## src/rtl/counter_loop_nest_if.sv

```systemverilog
// Handshake and index bus between the loop-nest counter and its controller.
// The controller drives start/abort/en, mode and limits; the counter returns indices and status.
interface counter_loop_nest_if #(
   parameter int INNER_W = 6,
   parameter int OUTER_W = 6
);
   logic               start;
   logic               abort;
   logic               en;
   logic               cont_mode;
   logic [INNER_W-1:0] inner_limit;
   logic [OUTER_W-1:0] outer_limit;
   logic [INNER_W-1:0] inner_cnt;
   logic [OUTER_W-1:0] outer_cnt;
   logic               inner_last;
   logic               outer_last;
   logic               busy;
   logic               done;
   logic               wrap;

   modport master (
      output start, abort, en, cont_mode, inner_limit, outer_limit,
      input  inner_cnt, outer_cnt, inner_last, outer_last, busy, done, wrap
   );

   modport slave (
      input  start, abort, en, cont_mode, inner_limit, outer_limit,
      output inner_cnt, outer_cnt, inner_last, outer_last, busy, done, wrap
   );
endinterface

```

## src/rtl/counter_loop_nest.sv

```systemverilog
// Two-level nested loop counter (inner fastest) with latched terminal values,
// start/busy/done handshake, continuous mode with wrap pulse, stall and abort.
module counter_loop_nest #(
   parameter int INNER_W = 6,
   parameter int OUTER_W = 6
) (
   input logic               clk,
   input logic               rst,
   counter_loop_nest_if.slave bus
);
   localparam logic [0:0] ST_IDLE = 1'b0;
   localparam logic [0:0] ST_RUN  = 1'b1;

   logic [0:0]         state_reg, state_next;
   logic [INNER_W-1:0] inner_reg, inner_next;
   logic [OUTER_W-1:0] outer_reg, outer_next;
   logic [INNER_W-1:0] ilim_reg, ilim_next;
   logic [OUTER_W-1:0] olim_reg, olim_next;
   logic               cont_reg, cont_next;
   logic               done_reg, done_next;
   logic               wrap_reg, wrap_next;

   always_comb begin
      state_next = state_reg;
      inner_next = inner_reg;
      outer_next = outer_reg;
      ilim_next  = ilim_reg;
      olim_next  = olim_reg;
      cont_next  = cont_reg;
      done_next  = 1'b0;
      wrap_next  = 1'b0;
      case (state_reg)
         ST_IDLE: begin
            inner_next = '0;
            outer_next = '0;
            // en in the start cycle is deliberately ignored: the run begins at (0,0).
            if (bus.start && !bus.abort) begin
               ilim_next  = bus.inner_limit;
               olim_next  = bus.outer_limit;
               cont_next  = bus.cont_mode;
               state_next = ST_RUN;
            end
         end
         default: begin
            if (bus.abort) begin
               state_next = ST_IDLE;
               inner_next = '0;
               outer_next = '0;
            end else if (bus.en) begin
               if (inner_reg != ilim_reg) begin
                  inner_next = inner_reg + INNER_W'(1);
               end else begin
                  inner_next = '0;
                  if (outer_reg != olim_reg) begin
                     outer_next = outer_reg + OUTER_W'(1);
                  end else begin
                     outer_next = '0;
                     if (cont_reg) begin
                        wrap_next = 1'b1;
                     end else begin
                        done_next  = 1'b1;
                        state_next = ST_IDLE;
                     end
                  end
               end
            end
         end
      endcase
   end

   always_ff @(posedge clk) begin
      if (rst) begin
         state_reg <= ST_IDLE;
         inner_reg <= '0;
         outer_reg <= '0;
         ilim_reg  <= '0;
         olim_reg  <= '0;
         cont_reg  <= 1'b0;
         done_reg  <= 1'b0;
         wrap_reg  <= 1'b0;
      end else begin
         state_reg <= state_next;
         inner_reg <= inner_next;
         outer_reg <= outer_next;
         ilim_reg  <= ilim_next;
         olim_reg  <= olim_next;
         cont_reg  <= cont_next;
         done_reg  <= done_next;
         wrap_reg  <= wrap_next;
      end
   end

   assign bus.inner_cnt  = inner_reg;
   assign bus.outer_cnt  = outer_reg;
   assign bus.busy       = (state_reg == ST_RUN);
   assign bus.inner_last = (state_reg == ST_RUN) && (inner_reg == ilim_reg);
   assign bus.outer_last = (state_reg == ST_RUN) && (outer_reg == olim_reg);
   assign bus.done       = done_reg;
   assign bus.wrap       = wrap_reg;
endmodule

```

## src/flat_wrapper.sv

```systemverilog
// flat-port wrapper written by rule: the top's interface ports become plain ports
module counter_loop_nest_flat 
#(
   parameter int INNER_W = 6,
   parameter int OUTER_W = 6
)
  (clk, rst, bus_start, bus_abort, bus_en, bus_cont_mode, bus_inner_limit, bus_outer_limit, bus_inner_cnt, bus_outer_cnt, bus_inner_last, bus_outer_last, bus_busy, bus_done, bus_wrap);
  counter_loop_nest_if #(.INNER_W(INNER_W), .OUTER_W(OUTER_W)) bus_i ();
  input logic clk;
  input logic rst;
  input wire logic [$bits(bus_i.start)-1:0] bus_start;
  input wire logic [$bits(bus_i.abort)-1:0] bus_abort;
  input wire logic [$bits(bus_i.en)-1:0] bus_en;
  input wire logic [$bits(bus_i.cont_mode)-1:0] bus_cont_mode;
  input wire logic [$bits(bus_i.inner_limit)-1:0] bus_inner_limit;
  input wire logic [$bits(bus_i.outer_limit)-1:0] bus_outer_limit;
  output wire logic [$bits(bus_i.inner_cnt)-1:0] bus_inner_cnt;
  output wire logic [$bits(bus_i.outer_cnt)-1:0] bus_outer_cnt;
  output wire logic [$bits(bus_i.inner_last)-1:0] bus_inner_last;
  output wire logic [$bits(bus_i.outer_last)-1:0] bus_outer_last;
  output wire logic [$bits(bus_i.busy)-1:0] bus_busy;
  output wire logic [$bits(bus_i.done)-1:0] bus_done;
  output wire logic [$bits(bus_i.wrap)-1:0] bus_wrap;
  assign bus_i.start = bus_start;
  assign bus_i.abort = bus_abort;
  assign bus_i.en = bus_en;
  assign bus_i.cont_mode = bus_cont_mode;
  assign bus_i.inner_limit = bus_inner_limit;
  assign bus_i.outer_limit = bus_outer_limit;
  assign bus_inner_cnt = bus_i.inner_cnt;
  assign bus_outer_cnt = bus_i.outer_cnt;
  assign bus_inner_last = bus_i.inner_last;
  assign bus_outer_last = bus_i.outer_last;
  assign bus_busy = bus_i.busy;
  assign bus_done = bus_i.done;
  assign bus_wrap = bus_i.wrap;
  counter_loop_nest #(.INNER_W(INNER_W), .OUTER_W(OUTER_W)) u_core (.clk(clk), .rst(rst), .bus(bus_i));
endmodule
```

## config.mk

```make
export PLATFORM = ihp-sg13g2
export DESIGN_NAME = counter_loop_nest_flat
export DESIGN_NICKNAME = d
export VERILOG_FILES = /design/src/rtl/counter_loop_nest_if.sv /design/src/rtl/counter_loop_nest.sv /design/src/flat_wrapper.sv
export SDC_FILE = /design/constraint.sdc
export NUM_CORES = 1
export LEC_CHECK = 0
export BUFFER_PORTS_ARGS = -buffer_cell sg13g2_buf_2
export CAP_MARGIN = 5
export CORE_MARGIN = 20
export CORE_UTILIZATION = 35
export DETAILED_ROUTE_END_ITERATION = 10
export PLACE_DENSITY = 0.54
export SLEW_MARGIN = 20
export SYNTH_ARGS = -nofsm -noshare
export SYNTH_HDL_FRONTEND = slang
export SYNTH_SLANG_ARGS = --single-unit
```

## constraint.sdc

```tcl
create_clock -name clk -period 1.5 [get_ports clk]
set_clock_uncertainty 0.2 [all_clocks]
set_input_delay 0.3 -clock clk [delete_from_list [all_inputs] [get_ports clk]]
set_output_delay 0.3 -clock clk [all_outputs]
set_load 0.05 [all_outputs]
```

==> reports/qor.yml, run 1 <==
floorplan:
  io_pins: 35
  dieArea_sq_um: 16100
  die_w_um: 127
  placement_rows: 22
  fp.coreArea_sq_um: 7190
  floorplan.initialDensity_pct: 36.8
  well_tap_count: 0
  die_height_um: 127
grt:
  track_usage_pct: 4.57
  via_count_of_the_first_global_routing_pass: 1262
  grt-ovfl-total: 0
  grt_pass1_wl_um: 8030
  grt_antenna_before_repair: 0
  largest_net_degree_at_the_start_of_global_routing: 9
timing:
  timing.final.crit_period_ns: 1.48
  crit_share_post_route_pct: 98.5
  setup_violations: 0
  postLayoutSetupSlackWorst_ns: 0.0232
  report.final.hold_viol_count: 0
  drv_fanout: 0
  timing.fmax_mhz: 677
  slew-limit-headroom_pct: 92.4
  number_of_max_slew_violations_in_the_final_report: 0
  worst_slew_pin_slew_ns: 0.191
  setup_repair_after_global_routing_missed_its_margin: "true"
cells_and_area:
  num-fill-cells: 450
  final_cells: 237
  synthToLayoutAreaGrowth_pct: 26.0
  share_of_final_layout_standard_cells_stronger_than_drive_strength_1_pct: 25.3
  antenna_cells_inserted: 0
  nNetsFinal: 257
yosys:
  yosys_warnings: 1
  synth_area_per_inst_sq_um: 16.5
  yosys.area.top_type: "sg13g2_dfrbpq_1"
  yosys_most_used_dff: "sg13g2_dfrbpq_1"
  part_of_the_yosys_area_used_for_sequential_elements_pct: 51.8
  ys_top_cells_by_count: "sg13g2_nand2_1 (32), sg13g2_dfrbpq_1 (28), sg13g2_a21oi_1 (21)"
  syn-instance-count: 160
  ys_top_cells_by_area: "sg13g2_dfrbpq_1 (52%), sg13g2_nand2_1 (8.8%), sg13g2_a21oi_1 (7.2%), sg13g2_xnor2_1 (4.9%), sg13g2_xor2_1 (4.9%)"
  syn-cell-area_sq_um: 2650
  yosys_register_bits: 28
  post-synth-top-count-cell: "sg13g2_nand2_1"
  yosys.cell_types.count: 25
  synth.top_cell.area_share_pct: 51.8
placed_design:
  detailed_place_hpwl_um: 4100
  place.detailed.instances: 227
  numPortBuffers: 34
  place.gp.congestion: 0.492
  place_worst_setup_slack_ns: 0.104
clocking:
  clkLatencyLatePin_ns: 0.20
  number_of_hold_buffers_added_after_cts: 0
  cts-buffers-inserted: 5
  cts.sink_count: 28
  clockRootBuffer: "sg13g2_buf_4"
  cts_max_path_buffers: 2
  clkSlewWorstSetupHoldPaths_ns: 0.05
  cts_tree: "built"
  htreeDepth: 2
detailed_routing:
  drt-total-wl_um: 5060
  via_count: 1196
  drt_iter0_markers: 65
  detail_route.first_pass.iterations: 4
  drt_drc: 0
  detailroute.wirelength.metal4_um: 52
  sum_of_metal3_wire_segment_lengths_after_detailed_routing_um: 2170
  wl_metal2_um: 2830
  post_drt_via_cell_ratio: 5.05
  ant_nets: 0
  avgRoutedWirePerCell_um: 21.3
setup_path:
  setup.worst_path.class: "register to primary output"
  setup.worst_path.start_class: "register"
  critical_path_required_ns: 1.00
  cp-end-kind: "primary output"
  arrival_ns: 0.98
  cp_max_fo: 4
power_and_ir_drop:
  fin_total_pwr_w: 0.00145
  power.density_cell_area_nw_per_um2: 434
  leakagePower_nw: 253
  vdd_drop_max_mv: 2.70
status:
  run_status: "completed"
worst_hold_path:
  worstHoldPathType: "primary input to register"
flow_run:
  max-cap-violations: 0
final timing paths:
kind / from / end / slack (ns) / cells after the start
min reg2reg: u_core.ilim_reg[2] / u_core.ilim_reg[2] / 0.11 / 2
max: u_core.bus.outer_cnt[3] / bus_outer_last / 0.02 / 4
max reg2reg: u_core.bus.outer_cnt[3] / u_core.bus.busy / 0.13 / 7
min: bus_inner_limit[4] / u_core.ilim_reg[4] / 0.07 / 3
kinds of logic (layout without fill, tap and decap cells):
kind of cell,count (synthesis),after routing,synth area share (%)
simple gates,71,71,23.9
compound gates,28,28,9.86
flops,28,28,51.8
xor+xnor,18,18,9.87
buf+inv,14,64,4.25
other cells,1,28,0.274
metrics by stage:
stage / utilization (%) / hold slack [ns] / area, sq um / setup TNS (ns)
after CTS: 45.8 / 0.0646 / 3290 / 0
after global routing: 46.4 / 0.0661 / 3340 / -0.0535
after detailed placement: 44.2 / 0.107 / 3180 / 0
final: 46.4 / 0.0714 / 3340 / 0
after floorplan: - / 0.0808 / 2850 / 0
after global placement: 44.2 / 0.102 / 3180 / 0
metal layers:
layer   part of all wire [%]  vias up  track usage [%]
Metal1                     -      683                -
Metal2                    56      498             11.5
Metal3                    43       15             7.31
Metal4                   1.0        0                0
Metal5                     0        -                0
critical path: stages (launching register included):
cell             delay [ns]
sg13g2_dfrbpq_2        0.21
sg13g2_xor2_1          0.11
sg13g2_nor4_2          0.18
sg13g2_and3_2          0.19
sg13g2_buf_8           0.09
report_power, final:
group	internal, W	switching, W	total, W
combinational	0.0000534	0.0000816	0.000135
clock	0.000123	0.000151	0.000275
sequential	0.00103	0.00000879	0.00104
total	0.00121	0.000242	0.00145
timing repair:
action,in CTS,in global routing
gates resized for setup,9,5
cloned,0,0
setup buffers,1,4
setup endpoints to repair,2,2
pin swaps,3,4
cells in the final DEF (no fill, tap or decap), types with 7 or more instances in the layout:
cell / instances
sg13g2_nand2_1: 32
sg13g2_dfrbpq_2: 8
sg13g2_buf_1: 15
sg13g2_inv_1: 7
sg13g2_xnor2_1: 9
sg13g2_a21oi_1: 21
sg13g2_buf_2: 35
sg13g2_nor2_1: 12
sg13g2_dfrbpq_1: 20
sg13g2_nand3_1: 7
sg13g2_tiehi: 28
sg13g2_xor2_1: 9
final cells by class:
cell class / instances / area, sq um / share of cell area [%]
inverter: 7 / 38.1 / 1.14
clock buffer: 5 / 72.6 / 2.18
sequential: 28 / 1390 / 41.5
tie: 28 / 203 / 6.09
multi-input combinational: 117 / 1160 / 34.9
timing repair buffer: 52 / 474 / 14.2
(Power assumes the default switching activity.)
==> run 2, diff against run 1 <==
--- a/config.mk
+++ b/config.mk
@@ -11,6 +11,7 @@
 export CORE_UTILIZATION = 35
 export DETAILED_ROUTE_END_ITERATION = 10
 export PLACE_DENSITY = 0.54
+export SETUP_SLACK_MARGIN = 0.15
 export SLEW_MARGIN = 20
 export SYNTH_ARGS = -nofsm -noshare
 export SYNTH_HDL_FRONTEND = slang
==> run 2 against run 1 <==
  * Non-clock buffer count increased by 7
  * Largest cell class unchanged
  * Critical path depth unchanged
  * Critical path type unchanged
  * Cell area increased by 2.9%
  * Routed wire length increased by 1.8%
==> reports/qor.yml, run 2 (synthesis results as in run 1) <==
status:
  run_status: "completed"
placed_design:
  numPortBuffers: 34  # unchanged
  detailed_place_hpwl_um: 4060  # -0.90%
  dpl-instance-area_sq_um: 3180  # unchanged
  place.gp.congestion: 0.503  # +2.4%
timing:
  timing.final.crit_period_ns: 1.45  # -0.0307 ns
  setup_violations: 0  # unchanged
  fin_tns_setup_ns: 0  # unchanged
  timing.fmax_mhz: 691  # +2.1%
  report.final.hold_viol_count: 0  # unchanged
  number_of_max_slew_violations_in_the_final_report: 0  # unchanged
  hold_slack_ns: 0.0496  # -0.0219 ns
  setup_repair_after_global_routing_missed_its_margin: "true"
  worst_slew_pin_slew_ns: 0.187  # -0.00420 ns
  slew-limit-headroom_pct: 92.5  # +0.17 points
  crit_share_post_route_pct: 96.4  # -2.0 points
  drv_fanout: 0  # unchanged
grt:
  grt_pass1_wl_um: 8290  # +3.2%
  largest_net_degree_at_the_start_of_global_routing: 9  # unchanged
  grt-ovfl-total: 0  # unchanged
  grt_antenna_before_repair: 0  # unchanged
  via_count_of_the_first_global_routing_pass: 1308  # +3.6%
  track_usage_pct: 4.59  # +0.026 points
setup_path:
  setup.worst_path.start_class: "register"
  critical_path.startpoint: "u_core.olim_reg[0]"
  cp_max_fo: 2  # -2
  setup.worst_path.class: "register to primary output"
  cp-end-kind: "primary output"
  critical_path_required_ns: 1.00  # about the same
  arrival_ns: 0.95  # -0.03 ns
  crit-reg2reg-launch: "u_core.ilim_reg[1]"
clocking:
  cts-buffers-inserted: 5  # unchanged
  cts_max_path_buffers: 2  # unchanged
  cts.sink_count: 28  # unchanged
  htreeDepth: 2  # unchanged
  clkLatencyLatePin_ns: 0.20  # about the same
  cts_tree: "built"
  clockRootBuffer: "sg13g2_buf_4"
  clkSlewWorstSetupHoldPaths_ns: 0.05  # about the same
detailed_routing:
  sum_of_metal3_wire_segment_lengths_after_detailed_routing_um: 2230  # +2.8%
  detailroute.wirelength.metal4_um: 118  # +130%
  drt-total-wl_um: 5150  # +1.8%
  drt_iter0_markers: 49  # -25%
  via_count: 1244  # +4.0%
  wl_metal2_um: 2800  # -1.2%
  drt_drc: 0  # unchanged
  avgRoutedWirePerCell_um: 20.9  # -1.9%
  post_drt_via_cell_ratio: 5.06  # +0.21%
  ant_nets: 0  # unchanged
  detail_route.first_pass.iterations: 4  # unchanged
floorplan:
  io_pins: 35  # unchanged
  floorplan.initialDensity_pct: 36.8  # unchanged
  well_tap_count: 0  # unchanged
  placement_rows: 22  # unchanged
  fp.coreArea_sq_um: 7190  # unchanged
  die_w_um: 127  # unchanged
  die_height_um: 127  # unchanged
  dieArea_sq_um: 16100  # unchanged
cells_and_area:
  synthToLayoutAreaGrowth_pct: 29.7
  layout_common_cells: "sg13g2_buf_2 (33), sg13g2_nand2_1 (32), sg13g2_tiehi (28)"
  nNetsFinal: 264  # +2.7%
  mostFrequentLayoutCell: "sg13g2_buf_2"
  num-fill-cells: 449  # -0.22%
  antenna_cells_inserted: 0  # unchanged
  stdcell_area_sq_um: 3430  # +2.9%
  share_of_final_layout_standard_cells_stronger_than_drive_strength_1_pct: 27.2  # +1.9 points
power_and_ir_drop:
  power.density_cell_area_nw_per_um2: 431  # -0.77%
  leakagePower_nw: 246  # -2.7%
  fin_total_pwr_w: 0.00148  # +2.1%
  vdd_drop_max_mv: 2.77  # +2.7%
worst_hold_path:
  worstHoldPathType: "primary input to register"
  hold_start: "rst"
flow_run:
  max-cap-violations: 0  # unchanged
==> run 2: changes by cell type in the layout (fill, tap and decap cells not counted), sizes merged <==
| cell | delta |
|---|---|
| buf | +9 |
==> run 2: worst max-delay path, stage by stage (launching register included) <==
cell and delay, ns:
sg13g2_dfrbpq_2 0.19, sg13g2_xor2_1 0.11, sg13g2_nor4_2 0.17, sg13g2_and3_2 0.18, sg13g2_buf_8 0.09
==> run 2: report_power, final <==
group	switching [W]	total, W	internal, W
sequential	0.00000853	0.00104	0.00103
combinational	0.0000827	0.000142	0.0000593
clock	0.000160	0.000298	0.000138
total	0.000251	0.00148	0.00123
==> run 2: timing repair <==
action | in CTS | in global routing
gates resized for setup | 9 | 6
pin swaps | 3 | 7
hold buffers | 0 | 0
setup endpoints to repair | 14 | 17
hold endpoints to repair | 0 | 0
setup buffers | 4 | 10
==> run 2: worst paths after layout <==
check / slack (ns) / end / cells after the start
min: 0.05 / u_core.cont_reg / 2
min reg2reg: 0.12 / u_core.ilim_reg[0] / 2
max: 0.05 / bus_outer_last / 4
max reg2reg: 0.16 / u_core.bus.busy / 7
==> run 2: final cells by class <==
class | instances | area, sq um | share of cell area (%)
multi-input cells | 117 | 1160 | 33.9
tie cells | 28 | 203 | 5.92
clock buffers | 7 | 87.1 | 2.54
inverters | 7 | 38.1 | 1.11
flip-flops and latches | 28 | 1400 | 40.7
repair buffers | 59 | 544 | 15.8
==> run 2: metrics by stage <==
step                      setup slack [ns]  utilization, %  cells
after floorplan                      0.141               -    187
after global placement               0.150            44.2    225
after detailed placement             0.108            44.2    225
after CTS                           0.0377            46.6    236
after global routing               0.00151            47.8    246
final                               0.0539            47.8    246
==> run 2: per-layer routing <==
metal | vias up | global-route usage [%] | share of wire (%)
Metal3 | 27 | 7.00 | 43
Metal1 | 697 | - | -
Metal5 | - | 0 | 0
Metal4 | 0 | 0.0593 | 2.3
Metal2 | 520 | 12.0 | 54
==> run 3, diff against run 2 <==
--- a/config.mk
+++ b/config.mk
@@ -5,6 +5,7 @@
 export SDC_FILE = /design/constraint.sdc
 export NUM_CORES = 1
 export LEC_CHECK = 0
+export ABC_AREA = 1
 export BUFFER_PORTS_ARGS = -buffer_cell sg13g2_buf_2
 export CAP_MARGIN = 5
 export CORE_MARGIN = 20
==> constraint.sdc (replaced) <==
create_clock -name clk -period 1.5 [get_ports clk]
set_clock_uncertainty 0.2 [all_clocks]
set_input_delay 0.3 -clock clk [delete_from_list [all_inputs] [get_ports clk]]
set_output_delay 0.3 -clock clk [all_outputs]
set_load 0.005 [all_outputs]
==> run 3 against run 2 <==
  * Combinational power down 4%
  * Flip-flop and latch count did not move
  * Non-clock buffer count rose by 3
  * Utilization barely moved
  * Via count shrank 1.3%
==> reports/qor.yml, run 3 <==
cells_and_area:
  nNetsFinal: 285  # +8.0%
  final_cells: 265  # +7.7%
  regArea_sq_um: 1400  # +0.13%
  num-fill-cells: 454  # +1.1%
  multi_input_comb_area_sq_um: 1140  # -2.5%
  synthToLayoutAreaGrowth_pct: 29.6  # about the same
  share_of_final_layout_standard_cells_stronger_than_drive_strength_1_pct: 27.5  # +0.31 points
  antenna_cells_inserted: 0  # unchanged
  mostFrequentLayoutCell: "sg13g2_buf_2"
  layout_common_cells: "sg13g2_buf_2 (34), sg13g2_tiehi (28), sg13g2_buf_1 (27)"
status:
  run_status: "completed"
yosys:
  syn-cell-area_sq_um: 2680  # +1.3%
  ys_top_cells_by_count: "sg13g2_dfrbpq_1 (28), sg13g2_inv_1 (25), sg13g2_nand2_1 (21)"
  ys_top_cells_by_area: "sg13g2_dfrbpq_1 (51%), sg13g2_xnor2_1 (7.6%), sg13g2_nand2_1 (5.7%), sg13g2_a21oi_1 (5.4%), sg13g2_nor2_1 (5.1%)"
  syn-instance-count: 176  # +10%
  synth_area_per_inst_sq_um: 15.2  # -7.9%
  part_of_the_yosys_area_used_for_sequential_elements_pct: 51.2  # -0.67 points
  yosys.cell_types.count: 22  # -12%
  yosys_warnings: 1  # unchanged
  yosys_register_bits: 28  # unchanged
  yosys_most_used_dff: "sg13g2_dfrbpq_1"
  post-synth-top-count-cell: "sg13g2_dfrbpq_1"
  synth.top_cell.area_share_pct: 51.2  # -0.67 points
  yosys.area.top_type: "sg13g2_dfrbpq_1"
worst_hold_path:
  min_to: "u_core.olim_reg[2]"
  hold_start: "bus_outer_limit[2]"
  timing.hold.worst_path_depth: 3  # +1
  worstHoldPathType: "primary input to register"
floorplan:
  well_tap_count: 0  # unchanged
  fp.coreArea_sq_um: 7260  # +1.1%
  io_pins: 35  # unchanged
  dieArea_sq_um: 16300  # +0.88%
  floorplan.initialDensity_pct: 36.9  # +0.070 points
  die_w_um: 128  # +0.44%
  die_height_um: 128  # +0.44%
  placement_rows: 22  # unchanged
flow_run:
  max-cap-violations: 0  # unchanged
setup_path:
  timing.critical_path.buf_inv: 1  # unchanged
  cp-end-kind: "primary output"
  regToRegEndpoint: "u_core.bus.wrap"
  critical_path.cell_chain: "xnor2_1, nor2b_2, nand2_2, nor2_2, buf_2"
  crit-reg2reg-launch: "u_core.bus.outer_cnt[1]"
  critical_path_required_ns: 1.00  # about the same
  ff2ff_setup_slack_ns: 0.19  # +0.03 ns
  dominant_delay_contributor_by_cell_family_on_the_critical_path: "simple AND/OR/NAND/NOR gates"
  setup.worst_path.start_class: "register"
  worst-r2r-cell-count: 8  # +1
  critPathSlowestCell: "sg13g2_dfrbpq_2"
  cp_max_fo: 5  # +3
  critical-path-max-stage-delay_ns: 0.22  # +0.03 ns
  setup.worst_path.class: "register to primary output"
  arrival_ns: 0.85  # -0.10 ns
grt:
  track_usage_pct: 4.39  # -0.20 points
  grt_pass1_wl_um: 7670  # -7.5%
  grt_antenna_before_repair: 0  # unchanged
  grt-ovfl-total: 0  # unchanged
  largest_net_degree_at_the_start_of_global_routing: 9  # unchanged
  via_count_of_the_first_global_routing_pass: 1294  # -1.1%
timing:
  worst_slew_pin_slew_ns: 0.199  # +0.0120 ns
  timing.final.crit_period_ns: 1.35  # -0.0937 ns
  drv_fanout: 0  # unchanged
  setup_repair_after_global_routing_missed_its_margin: "true"
  timing.fmax_mhz: 739  # +6.9%
  slew-limit-headroom_pct: 92.1  # -0.48 points
  crit_share_post_route_pct: 90.2  # -6.2 points
  number_of_max_slew_violations_in_the_final_report: 0  # unchanged
  fin_tns_setup_ns: 0  # unchanged
  hold_slack_ns: 0.0638  # +0.0142 ns
  setup_violations: 0  # unchanged
  report.final.hold_viol_count: 0  # unchanged
clocking:
  clockRootBuffer: "sg13g2_buf_4"
  number_of_hold_buffers_added_after_cts: 0  # unchanged
  cts_max_path_buffers: 2  # unchanged
  htreeDepth: 2  # unchanged
  cts-buffers-inserted: 5  # unchanged
  clkSlewWorstSetupHoldPaths_ns: 0.05  # about the same
  cts.sink_count: 28  # unchanged
  clkLatencyLatePin_ns: 0.20  # about the same
  cts_tree: "built"
detailed_routing:
  drt_drc: 0  # unchanged
  avgRoutedWirePerCell_um: 18.4  # -12%
  sum_of_metal3_wire_segment_lengths_after_detailed_routing_um: 2350  # +5.4%
  detailroute.wirelength.metal4_um: 90  # -24%
  drt_iter0_markers: 50  # +2.0%
  ant_nets: 0  # unchanged
  detail_route.first_pass.iterations: 4  # unchanged
  drt-total-wl_um: 4870  # -5.5%
  via_count: 1228  # -1.3%
  post_drt_via_cell_ratio: 4.63  # -8.4%
  wl_metal2_um: 2420  # -13%
power_and_ir_drop:
  leakagePower_nw: 247  # +0.75%
  p_int_w: 0.00122  # -0.32%
  power.density_cell_area_nw_per_um2: 422  # -2.1%
  fin_total_pwr_w: 0.00147  # -0.91%
  vdd_drop_max_mv: 5.45  # +97%
  power.clock.fraction_pct: 18.9  # -1.3 points
  netSwitchingPower_w: 0.000241  # -3.8%
  switching_part_of_the_total_power_pct: 16.5  # -0.50 points
  pwr-share-comb_pct: 9.2  # -0.4 points
  power.share.sequential_pct: 71.9  # +1.7 points
placed_design:
  detailed_place_hpwl_um: 3780  # -6.9%
  numPortBuffers: 34  # unchanged
  place.gp.congestion: 0.497  # -1.3%
  place.detailed.instances: 241  # +7.1%
## run 3: layout make-up
cell class | instances | area share (%)
tie | 28 | 5.85
inverter | 26 | 4.23
timing repair buffer | 62 | 14.9
sequential | 28 | 40.2
multi-input combinational | 116 | 32.7
clock buffer | 5 | 2.09
## run 3: cell families after synthesis
kind of cell / count (synthesis) / share of synthesized area (%)
XOR/XNOR: 17 / 9.20
AND/OR/NAND/NOR: 67 / 21.2
flip-flops: 28 / 51.2
other: 1 / 0.271
buffers and inverters: 31 / 7.31
AO/OA/AOI/OAI: 32 / 10.9
## run 3: how the worst max path moves through the flow
stage	slack, ns	start	cells after the start	to
final	0.15	u_core.bus.outer_cnt[1]	5	bus_outer_last
after global routing	0.07	u_core.bus.outer_cnt[5]	6	bus_outer_last
after detailed placement	0.17	u_core.bus.inner_cnt[4]	6	u_core.bus.outer_cnt[4]
after global placement	0.17	u_core.bus.inner_cnt[4]	7	u_core.bus.outer_cnt[5]
after floorplan	0.38	bus_abort	5	u_core.bus.outer_cnt[4]
after CTS	0.10	u_core.bus.outer_cnt[3]	6	bus_outer_last
## run 3: what timing repair did
| item | in CTS | in global routing |
|---|---|---|
| setup buffers | 10 | 9 |
| endpoints found under the hold margin | 0 | 0 |
| resized for setup | 15 | 7 |
| pin swaps | 7 | 9 |
| setup endpoints to repair | 2 | 11 |
## run 3: power groups by stage
stage	Sequential (W)	Combinational [W]	Clock (W)
global placement	0.00106	0.000115	0
CTS	0.00105	0.000123	0.000293
floorplan	0.00106	0.0000834	0
finish	0.00105	0.000136	0.000277
detailed placement	0.00106	0.000115	0
global route	0.00105	0.000154	0.000314
## run 3: layer usage
layer	up-vias	share of wire (%)	track usage (%)
Metal1	727	-	-
Metal4	0	1.8	0
Metal3	14	48	7.84
Metal2	487	50	9.94
Metal5	-	0	0
## run 3: per-stage QoR
stage	area, sq um	utilization, %	worst slack, ns
final	3480	47.9	0.148
after global routing	3480	47.9	0.0675
after CTS	3380	46.5	0.103
after detailed placement	3200	44.1	0.173
after global placement	3200	44.1	0.166
after floorplan	2880	-	0.382
## run 3: worst reg2reg max path: cells and delay by family, from the launching register on
| kind | cells | stage delay (ns) |
|---|---|---|
| buffers and inverters | 3 | 0.22 |
| xor gates and xnor gates | 1 | 0.11 |
| DFF | 1 | 0.22 |
| and+or+nand+nor | 4 | 0.45 |
